==> config.mk <==
export PLATFORM = ihp-sg13g2
export DESIGN_NAME = fifo_burst_reader
export DESIGN_NICKNAME = d
export VERILOG_FILES = /design/src/rtl/fifo_burst_reader.sv
export SDC_FILE = /design/constraint.sdc
export NUM_CORES = 1
export LEC_CHECK = 0
export BUFFER_PORTS_ARGS = -buffer_cell sg13g2_buf_2
export CORE_UTILIZATION = 45
export DETAILED_ROUTE_END_ITERATION = 10
export PLACE_DENSITY = 0.7
export SYNTH_ARGS = -nofsm -noshare
export SYNTH_HDL_FRONTEND = slang
export SYNTH_SLANG_ARGS = --single-unit
==> constraint.sdc <==
create_clock -name CLK -period 3.4 [get_ports CLK]
set_input_delay 0.17 -clock CLK [delete_from_list [all_inputs] [get_ports CLK]]
set_output_delay 0.17 -clock CLK [all_outputs]
set_load 0.02 [all_outputs]
==> src/rtl/fifo_burst_reader.sv <==
// Pulls fixed-length bursts out of a show-ahead FIFO once it holds THRESH words,
// presenting them on a VLD/RDY stream through a 2-entry skid buffer with LAST.
`timescale 1ns/1ps
module fifo_burst_reader #(
    parameter int DWID   = 32,
    parameter int AWID   = 10,
    parameter int BURST  = 64,
    parameter int THRESH = 64
) (
    input  logic            CLK,
    input  logic            RST,
    input  logic            EN,
    output logic            FF_RDENA,
    input  logic [DWID-1:0] FF_RDDAT,
    input  logic [AWID-1:0] FF_RDLEV,
    output logic            DO_VLD,
    output logic [DWID-1:0] DO_DAT,
    output logic            DO_LAST,
    input  logic            DO_RDY,
    output logic            BUSY,
    output logic            UNDERRUN
);
    localparam int                RW       = $clog2(BURST + 1);
    localparam logic [RW-1:0]     BURST_L  = RW'(BURST);
    localparam logic [RW-1:0]     REM_ONE  = RW'(1);
    localparam logic [AWID-1:0]   THRESH_L = AWID'(THRESH);

    typedef enum logic [1:0] {S_IDLE, S_BURST, S_DRAIN} state_t;

    state_t          state;
    state_t          state_nxt;
    logic [RW-1:0]   rem;
    logic [1:0]      occ;
    logic [DWID:0]   skid_head;
    logic [DWID:0]   skid_tail;
    logic            start;
    logic            pop;
    logic            accept;
    logic            starved;
    logic            last_in;

    assign start   = EN && (FF_RDLEV >= THRESH_L);
    assign pop     = FF_RDENA;
    assign accept  = DO_VLD && DO_RDY;
    assign last_in = (rem == REM_ONE);
    assign starved = (state == S_BURST) && (rem != '0) && (occ != 2'd2) && (FF_RDLEV == '0);

    assign DO_VLD  = (occ != 2'd0);
    assign DO_DAT  = skid_head[DWID-1:0];
    assign DO_LAST = skid_head[DWID];

    always_ff @(posedge CLK or negedge RST) begin
        if (!RST) begin
            state <= S_IDLE;
        end else begin
            state <= state_nxt;
        end
    end

    always_comb begin
        state_nxt = state;
        case (state)
            S_IDLE:  if (start) state_nxt = S_BURST;
            S_BURST: if (pop && last_in) state_nxt = S_DRAIN;
            S_DRAIN: if (occ == 2'd0) state_nxt = S_IDLE;
            default: state_nxt = S_IDLE;
        endcase
    end

    always_comb begin
        FF_RDENA = 1'b0;
        BUSY     = (state != S_IDLE);
        if (state == S_BURST) begin
            FF_RDENA = (FF_RDLEV != '0) && (occ != 2'd2) && (rem != '0);
        end
    end

    always_ff @(posedge CLK or negedge RST) begin
        if (!RST) begin
            rem      <= '0;
            UNDERRUN <= 1'b0;
        end else begin
            UNDERRUN <= starved;
            if (state == S_IDLE && start) begin
                rem <= BURST_L;
            end else if (pop) begin
                rem <= rem - REM_ONE;
            end
        end
    end

    // A pop lands in the head slot when the head is empty or leaving this cycle.
    always_ff @(posedge CLK or negedge RST) begin
        if (!RST) begin
            occ       <= 2'd0;
            skid_head <= '0;
            skid_tail <= '0;
        end else begin
            occ <= occ + {1'b0, pop} - {1'b0, accept};
            if (pop) begin
                if (occ == 2'd0 || (occ == 2'd1 && accept)) begin
                    skid_head <= {last_in, FF_RDDAT};
                end else begin
                    skid_tail <= {last_in, FF_RDDAT};
                end
            end else if (accept && occ == 2'd2) begin
                skid_head <= skid_tail;
            end
        end
    end
endmodule

==> results.md, run 1 <==
- Status: finished, violations left
- Failing checks: max-fanout violations
- Synth cell types: 27
- Max cap viols: 0
- Diode count: 0
- Initial Utilization: 46.9%
- Final nets: ~520
- Ys Warns: 1
- # Taps: 0
- Total negative slack: 0 ps
- Residual DRC: 0
- Final Slew Violations: 0
- Antenna violations before repair: 0
- Clock Latency Late Sink: ~330 ps
- Critical path class: flip-flop to flip-flop
- Post-DP HPWL: approximately 8900 µm
- Mean Syn Cell Area: around 17 µm²
- Via density: approximately 5.8
- Final wirelength: 11400 µm
- Post-synth top area cell: dfrbpq_1
- Core region area: ~13000 µm²
- Root buf cell: buf_4
- Count leader, synth: dfrbpq_1
- Worst Path Required: ~3600 ps
- Pin count of the biggest net entering global routing: 17
- WL/cell: about 24 µm
- Worst Hold Class: input port to flip-flop
- First-pass GRT wire length: around 18000 µm
- Post-Synthesis Net Count: a little over 400
- Placed Cells: approximately 460
- Clk buf depth: 2
- Ports: between 80 and 90
- CP Max Fanout: 8
- Leak Pwr: 406 nW
- CTS Buf Count: 17
- Share of cells above drive strength 1: about a fifth
- DIE HEIGHT: between 150 and 200 µm
- # port buffers: 82
- Htree depth: 4
- Slew Limit Headroom: 85.7%
- Die footprint: around 23000 µm²
- Post-synthesis sequential area ratio: between 60% and 70%
- Period Utilization, post-route: approximately 55%
- Setup violations, final: 0
- Post-synth top flop: dfrbpq_1
- Worst setup SP type: flip-flop
- F_max: around 0.53 GHz
- DRT Pass-1 Iters: 5
- Area Overhead vs Synth: 19.8%
- Clk_skew: 2.35 ps
- RePlAce Congestion: 0.575
- Commonest cells post-synth: dfrbpq_1 (78), inv_1 (73), nor2_1 (42), nand2_1 (41), o21ai_1 (41)
- PD cells: ~480 nW/µm²
- RSZ-0062 raised after global routing: no
- GRT overflow: 0
- Arrival time worst endpoint: approximately 2100 ps
- First-iteration detailed-routing DRC count: 160
- Num rows: 30
- Number of fill cells: 735
- Antenna-violating nets left: 0
- Vias in the first global route: a little under 3000
- Synth Instances: ~360
- GRT Total Usage: 6.88%
- Clock tree sinks: 78
- Max-fanout violation count: 1
- VDD IR max: 3.87 mV
- Top post-synthesis cells by area: dfrbpq_1 (61%), a221oi_1 (7.7%), inv_1 (6.4%), o21ai_1 (6.0%), nor2_1 (4.9%)
- CP Capture Type: flip-flop
- Via count: 2782
- Synthesis-stage register bit count: 78
- Synth Cell Area: ~6200 µm²
- Min Clock Period, post-route: 1880 ps
- CTS tree: done
- Final non-filler cell total: approximately 480
- Fin util: a little under three fifths
- Die X: 153 µm
- Worst slew pin tran: about 360 ps
- Yosys top cell area share: between 60% and 70%
- Worst-path clk slew: 30 ps
- Setup Slack @ Placement: roughly 1500 ps
- Final Hold Vio Count: 0
- Final WS setup: around 1500 ps
==> cell families (layout without fill, tap and decap cells) <==
family                    after synthesis  count (layout)  share of synthesized area (%)
DFF                                    78              78                           61.4
xor gates and xnor gates                2               2                          0.466
buffers and inverters                  92             208                           9.15
AOI/OAI and AO/OA                      80              80                           14.6
and+or+nand+nor                       110             110                           14.4
==> through the flow <==
step / hold slack (ps) / instance area (µm²) / power [mW]
2_1_floorplan: 251 / 6230 / 2.67
3_3_place_gp: 273 / 7040 / 2.99
5_1_grt: 21.0 / 7460 / 3.82
6_report: 38.0 / 7460 / 3.60
4_1_cts: 16.6 / 7460 / 3.63
3_5_place_dp: 277 / 7040 / 3.03
==> critical path, stage by stage (launching register included) <==
cell and delay [ps]:
dfrbpq_1 230, nor3_1 100, a221oi_1 330, and4_1 370, buf_1 230, buf_1 190, buf_1 180, a221oi_1 120
==> repair_timing <==
item / 4_1_cts / 5_1_grt
setup buffers: 0 / 0
resized for setup: 0 / 0
hold buffers: 1 / 0
endpoints found under the hold margin: 1 / 0
==> final cells by class <==
cell class | count | area (µm²) | area share (%)
Sequential cell | 78 | 3820 | 51.3
Multi-Input combinational cell | 192 | 1830 | 24.6
Timing Repair Buffer | 116 | 1000 | 13.4
Inverter | 73 | 397 | 5.33
Clock buffer | 17 | 392 | 5.26
Clock inverter | 2 | 10.9 | 0.146
==> layout by cell type, fill, tap and decap left out, drive strengths merged <==
| master | n |
|---|---|
| buf | 132 |
| dfrbpq | 78 |
| or2 | 2 |
| inv | 75 |
| nor3 | 3 |
| nand2b | 2 |
| or4 | 1 |
| or3 | 1 |
| and2 | 2 |
| o21ai | 41 |
| nor2 | 43 |
| a22oi | 1 |
| nor2b | 1 |
| nand3b | 2 |
| a221oi | 33 |
| nand2 | 41 |
| nor4 | 3 |
| xor2 | 1 |
| dlygate4sd3 | 1 |
| nand4 | 3 |
| nand3 | 4 |
| xnor2 | 1 |
| and4 | 2 |
| a21oi | 5 |
==> routing by layer <==
metal   up-vias  global-route usage (%)  wire length, µm
Metal5        -                       0                0
Metal4        0                       0               47
Metal3       20                    11.7             5480
Metal2     1268                    16.4             5910
Metal1     1494                       -                -
==> power breakdown <==
group          switching (mW)  internal [mW]  total [mW]
sequential              0.138           1.85        1.99
clock                   0.232          0.356       0.588
combinational           0.633          0.391        1.02
==> worst paths after layout <==
kind | startpoint | end | slack (ps) | cells after the start
max reg2reg | rem[4] | skid_head[4] | 1520 | 7
min reg2reg | skid_tail[13] | skid_tail[13] | 290 | 2
min in group asynchronous | RST | skid_tail[8] | 70 | 1
max in group asynchronous | RST | skid_head[21] | 2500 | 4
min | FF_RDDAT[27] | skid_head[27] | 40 | 3
max | rem[4] | skid_head[4] | 1520 | 7
==> state kept, by name (all words and copies together) (netlist names) <==
name	flops
skid_head	33
occ	2
UNDERRUN	1
state	2
rem	7
skid_tail	33
Power figures use the tool's default switching activity.
==> run 2: changes to the inputs <==
PLACE_DENSITY = 0.72   (was 0.7)
clock period = 1.7 ns   (was 3.4 ns; I/O delays follow)
==> run 2 against run 1 <==
The flow still finishes with violations (max-fanout violations); clock power rose by 99%; setup slack got worse by 1300 ps; first-iteration DRC count is 7.5% higher; sequential share of layout area fell by 3.8 points; global-route usage up 0.69 points; combinational power increased by 110%; critical path type is now flip-flop to output pin; largest cell class unchanged.
==> results.md, run 2 (synthesized netlist as in run 1, its figures left out) <==
- Failing checks: max-fanout violations (unchanged)
- Status: finished, violations left (unchanged)
- First-pass GRT wire length: 20100 µm (was 18400 µm)
- Min Clock Period, post-route: approximately 1500 ps
- Final Slew Violations: 0 (unchanged)
- Final wirelength: 12600 µm (was 11400 µm)
- WL/cell: 24.1 µm (was 23.9 µm)
- Worst slew pin tran: 365 ps (was 360 ps)
- Leak Pwr: 379 nW (was 406 nW)
- Most common cell after layout, fill and taps aside: buf_2 (unchanged)
- Period Utilization, post-route: between 80% and 90%
- Initial Utilization: 46.9% (unchanged)
- Post-CTS sizing: 0 (unchanged)
- Cell area after layout: 8060 µm² (was 7460 µm²)
- Residual DRC: 0 (unchanged)
- Fin util: 60.7% (was 56.1%)
- Die X: 153 µm (unchanged)
- Most frequent cells in the layout: buf_2 (82), dfrbpq_1 (78), inv_1 (75), buf_1 (44), nor2_1 (42) (was buf_2 (82), dfrbpq_1 (78), inv_1 (75), nor2_1 (42))
- Share of cells above drive strength 1: 19.4% (was 21.1%)
- Core region area: 13300 µm² (unchanged)
- Setup violations, final: 0 (unchanged)
- Diode count: 0 (unchanged)
- Post-CTS setup buffer count: 0 (unchanged)
- Setup Slack @ Placement: 275 ps (was 1550 ps)
- VDD IR max: 11.1 mV (was 3.87 mV)
- CTS tree: done (unchanged)
- Clk buf depth: 2 (unchanged)
- F_max: 0.663 GHz
- First-iteration detailed-routing DRC count: 172 (was 160)
- Root buf cell: buf_4 (unchanged)
- Worst setup SP type: flip-flop (unchanged)
- Clock tree sinks: 78 (unchanged)
- Via density: 5.81 (was 5.82)
- Ports: 83 (unchanged)
- Max cap viols: 0 (unchanged)
- # port buffers: 82 (unchanged)
- PD cells: 908 nW/µm² (was 483 nW/µm²)
- Num rows: 30 (unchanged)
- Die footprint: 23300 µm² (unchanged)
- CP Capture Type: output pin (was flip-flop)
- Via count: 3026 (was 2782)
- CTS Buf Count: 17 (unchanged)
- RePlAce Congestion: 0.537 (was 0.575)
- Max-fanout violation count: 1 (unchanged)
- Vias in the first global route: 3125 (was 2949)
- Final Hold Vio Count: 0 (unchanged)
- Slew Limit Headroom: 85.4% (was 85.7%)
- DIE HEIGHT: 153 µm (unchanged)
- Antenna-violating nets left: 0 (unchanged)
- DRT Pass-1 Iters: 4 (was 5)
- Number of fill cells: 696 (was 735)
- CP Max Fanout: 6 (was 8)
- GRT Total Usage: 7.57% (was 6.88%)
- # Taps: 0 (unchanged)
- Final WS setup: 191 ps (was 1520 ps)
- Clk_skew: 4.47 ps (was 2.35 ps)
- Post-DP HPWL: 9590 µm (was 8880 µm)
- Critical path class: flip-flop to output pin (was flip-flop to flip-flop)
- Placed Area: 7120 µm² (was 7040 µm²)
- Pin count of the biggest net entering global routing: 17 (unchanged)
- Top Registers: skid_head x33, skid_tail x33, rem x7 (unchanged)
- Multi-input gate area: 1830 µm² (unchanged)
- Worst Hold Class: input port to flip-flop (unchanged)
- Worst-path clk slew: 30 ps (about the same)
- Antenna violations before repair: 0 (unchanged)
- Clock Latency Late Sink: 330 ps (about the same)
- Arrival time worst endpoint: 1420 ps (was 2080 ps)
- Htree depth: 4 (unchanged)
- Total negative slack: 0 ps (unchanged)
- Register area: 3820 µm² (unchanged)
- GRT overflow: 0 (unchanged)
- Worst Path Required: 1620 ps (was 3600 ps)
- Area Overhead vs Synth: 29.4% (was 19.8%)
- RSZ-0062 raised after global routing: no (unchanged)
- Final nets: 567 (was 524)
-- run 2: cell count changes in the layout (fill, tap and decap cells not counted), sizes merged --
| cell | previous run | this run |
|---|---|---|
| buf | 132 | 143 |
| dlygate4sd3 | 1 | 33 |
-- run 2: through the flow --
stage               power [mW]  hold WS, ps  std cells
floorplan                 5.35          166        362
global placement          6.03          265        469
detailed placement        6.12          277        469
CTS                       7.35         49.3        521
global route              7.75         40.9        521
finish                    7.31         50.7        521
-- run 2: layout make-up --
class | instances | area share [%]
clock inverter | 2 | 0.135
multi-input combinational | 192 | 22.8
inverter | 73 | 4.93
timing repair buffer | 159 | 19.9
sequential | 78 | 47.4
clock buffer | 17 | 4.86
-- run 2: power breakdown --
group          switching (mW)  internal, mW  total, mW
clock                   0.460         0.712       1.17
sequential              0.302          3.71       4.01
combinational            1.29         0.843       2.13
total                    2.05          5.26       7.31
-- run 2: final timing paths --
kind	from	to	slack [ps]	depth (start not counted)
worst max-delay path	rem[0]	FF_RDENA	190	6
worst min-delay path	EN	rem[4]	50	4
worst max register to register	rem[0]	skid_head[12]	250	6
worst min register to register	skid_tail[23]	skid_tail[23]	290	2
max in group asynchronous	RST	skid_tail[25]	1260	3
min in group asynchronous	RST	skid_tail[2]	130	2
-- run 2: worst max-delay path: stages (launching register included) --
cell      delay, ps
dfrbpq_1        230
nor4_1           90
a221oi_1        210
buf_1           160
nand2_1         180
inv_1           100
buf_2           120
-- run 2: per-layer routing --
| layer | track usage, % | routed length, µm |
|---|---|---|
| Metal5 | 0 | 0 |
| Metal4 | 0 | 200 |
| Metal3 | 11.9 | 5610 |
| Metal2 | 19.2 | 6750 |
-- run 2: timing repair --
action,CTS,global route
setup endpoints to repair,0,0
hold buffers,33,0
hold endpoints to repair,65,0
==> run 3: changes to the inputs <==
CORE_ASPECT_RATIO = 1.4   (was default)
CORE_UTILIZATION = 49   (was 45)
PLACE_DENSITY = 0.78   (was 0.72)
==> run 3 against run 2 <==
Sequential share of layout area fell by 0.14 points; largest power group unchanged; core utilization rose by 5.8 points; largest cell class unchanged; critical path type unchanged; die area fell by 5.8%; fmax rose by 4.2%; the flow still finishes with violations (max-fanout violations); setup slack improved by 61 ps; count of clock-buffer cells in the layout did not move; highest routed layer unchanged; non-clock buffer count rose by 1; clock skew fell by 0.95 ps.
==> results.md, run 3 (synthesized netlist as in run 1, its figures left out) <==
- Initial Utilization: 51.2% (was 46.9%)
- Via density: 5.59 (was 5.81)
- Clock tree sinks: 78 (unchanged)
- Die X: 130 µm (was 153 µm)
- Status: finished, violations left (unchanged)
- Gr busiest metal: Metal2 (unchanged)
- Area Overhead vs Synth: 29.8% (was 29.4%)
- Final non-filler cell total: 522 (was 521)
- Die footprint: 21900 µm² (was 23300 µm²)
- Metal2 GRT Util: 22.1% (was 19.2%)
- Worst setup SP type: flip-flop (unchanged)
- Period Utilization, post-route: 85.1% (was 88.7%)
- CP Capture Type: output pin (unchanged)
- RSZ-0062 raised after global routing: no (unchanged)
- RePlAce Congestion: 0.494 (was 0.537)
- Final wirelength: 12000 µm (was 12600 µm)
- Worst Path Required: 1620 ps (about the same)
- Most common cell after layout, fill and taps aside: buf_2 (unchanged)
- DIE HEIGHT: 168 µm (was 153 µm)
- Number of fill cells: 568 (was 696)
- Pin count of the biggest net entering global routing: 17 (unchanged)
- Critical path class: flip-flop to output pin (unchanged)
- VDD IR max: 6.46 mV (was 11.1 mV)
- CP Max Fanout: 6 (unchanged)
- Failing checks: max-fanout violations (unchanged)
- CTS Buf Count: 17 (unchanged)
- Vias in the first global route: 3033 (was 3125)
- Final nets: 568 (was 567)
- Placed Cells: 469 (unchanged)
- # port buffers: 82 (unchanged)
- Root buf cell: buf_4 (unchanged)
- Residual DRC: 0 (unchanged)
- GRT Total Usage: 7.77% (was 7.57%)
- Post-CTS sizing: 0 (unchanged)
- Setup violations, final: 0 (unchanged)
- Metal3 Track Usage GR: 10.4% (was 11.9%)
- Worst-path clk slew: 30 ps (about the same)
- First-pass GRT wire length: 19300 µm (was 20100 µm)
- Total negative slack: 0 ps (unchanged)
- Antenna violations before repair: 0 (unchanged)
- WL/cell: 22.9 µm (was 24.1 µm)
- Via count: 2916 (was 3026)
- Htree depth: 4 (unchanged)
- Clk_skew: 3.51 ps (was 4.47 ps)
- R2R Path Start: rem[0] (unchanged)
- Ports: 83 (unchanged)
- Core region area: 12200 µm² (was 13300 µm²)
- Slew Limit Headroom: 86.3% (was 85.4%)
- DRT Pass-1 Iters: 4 (unchanged)
- F_max: 0.691 GHz (was 0.663 GHz)
- Most frequent cells in the layout: buf_2 (86), dfrbpq_1 (78), inv_1 (75), nor2_1 (42) (was buf_2 (82), dfrbpq_1 (78), inv_1 (75), buf_1 (44), nor2_1 (42))
- Min Clock Period, post-route: 1450 ps (was 1510 ps)
- Num rows: 34 (was 30)
- Worst slew pin tran: 343 ps (was 365 ps)
- Post-DP HPWL: 9110 µm (was 9590 µm)
- Arrival time worst endpoint: 1360 ps (was 1420 ps)
- Post-CTS setup buffer count: 0 (unchanged)
- Antenna-violating nets left: 0 (unchanged)
- GRT overflow: 0 (unchanged)
- Worst hold start: FF_RDLEV[5] (was EN)
- PD cells: 906 nW/µm² (was 908 nW/µm²)
- Clock Latency Late Sink: 320 ps (was 330 ps)
- Hold Path End: UNDERRUN (was rem[4])
- Final Slew Violations: 0 (unchanged)
- Hold depth: 4 (unchanged)
- Clk buf depth: 2 (unchanged)
- Max cap viols: 0 (unchanged)
- Worst Hold Class: input port to flip-flop (unchanged)
- Hold Buf Count CTS: 34 (was 33)
- # Taps: 0 (unchanged)
- Fin util: 66.5% (was 60.7%)
- Metal4 usage: 0.172% (was 0%)
- R2r worst-path depth: 8 (was 6)
- Top Registers: skid_head x33, skid_tail x33, rem x7 (unchanged)
- RR Endpoint: skid_tail[28] (was skid_head[12])
- CTS tree: done (unchanged)
- Final Hold Vio Count: 0 (unchanged)
- R2R Setup Slk: 250 ps (about the same)
- Share of cells above drive strength 1: 20.1% (was 19.4%)
- Leak Pwr: 318 nW (was 379 nW)
- Max-fanout violation count: 1 (unchanged)
- Diode count: 0 (unchanged)
- First-iteration detailed-routing DRC count: 180 (was 172)
## run 3: cell types whose count changed in the layout (fill, tap and decap cells not counted)
cell	before	now
buf_1	44	40
dlygate4sd3_1	33	34
buf_2	82	86
## run 3: worst max-delay path, cell delays in order, from the launching register on
cell	delay [ps]
dfrbpq_1	230
nor4_1	80
a221oi_1	170
buf_1	160
nand2_1	180
inv_1	90
buf_2	120
## run 3: layout make-up
| class | count | area (µm²) | share of cell area (%) |
|---|---|---|---|
| Multi-Input combinational cell | 192 | 1830 | 22.7 |
| Clock inverter | 2 | 10.9 | 0.135 |
| Inverter | 73 | 397 | 4.92 |
| Clock buffer | 17 | 392 | 4.85 |
| Sequential cell | 78 | 3820 | 47.3 |
| Timing Repair Buffer | 160 | 1630 | 20.1 |
## run 3: layer usage
metal,vias up,part of all wire [%],routed length (µm)
Metal1,1579,-,-
Metal2,1289,59,7100
Metal3,48,38,4570
Metal5,-,0,0
Metal4,0,2.5,303
## run 3: worst max path at each step
stage	start	slack, ps	endpoint	cells after the start
final	rem[0]	250	FF_RDENA	6
after global routing	rem[0]	90	skid_tail[28]	8
after CTS	rem[0]	250	FF_RDENA	6
after detailed placement	rem[0]	280	skid_tail[28]	8
after global placement	rem[0]	320	skid_tail[16]	8
after floorplan	rem[0]	450	skid_head[14]	7
## run 3: metrics by stage
step | power, mW | setup WS [ps] | hold slack [ps] | instance area, µm²
detailed placement | 6.11 | 281 | 273 | 7120
global route | 7.73 | 88.4 | 31.5 | 8080
global placement | 6.03 | 317 | 266 | 7120
floorplan | 5.35 | 452 | 166 | 6230
finish | 7.32 | 252 | 42.4 | 8080
CTS | 7.34 | 254 | 28.4 | 8080
## run 3: power by group
part | switching, mW | internal, mW
sequential | 0.300 | 3.71
combinational | 1.30 | 0.856
clock | 0.449 | 0.711
total | 2.05 | 5.27
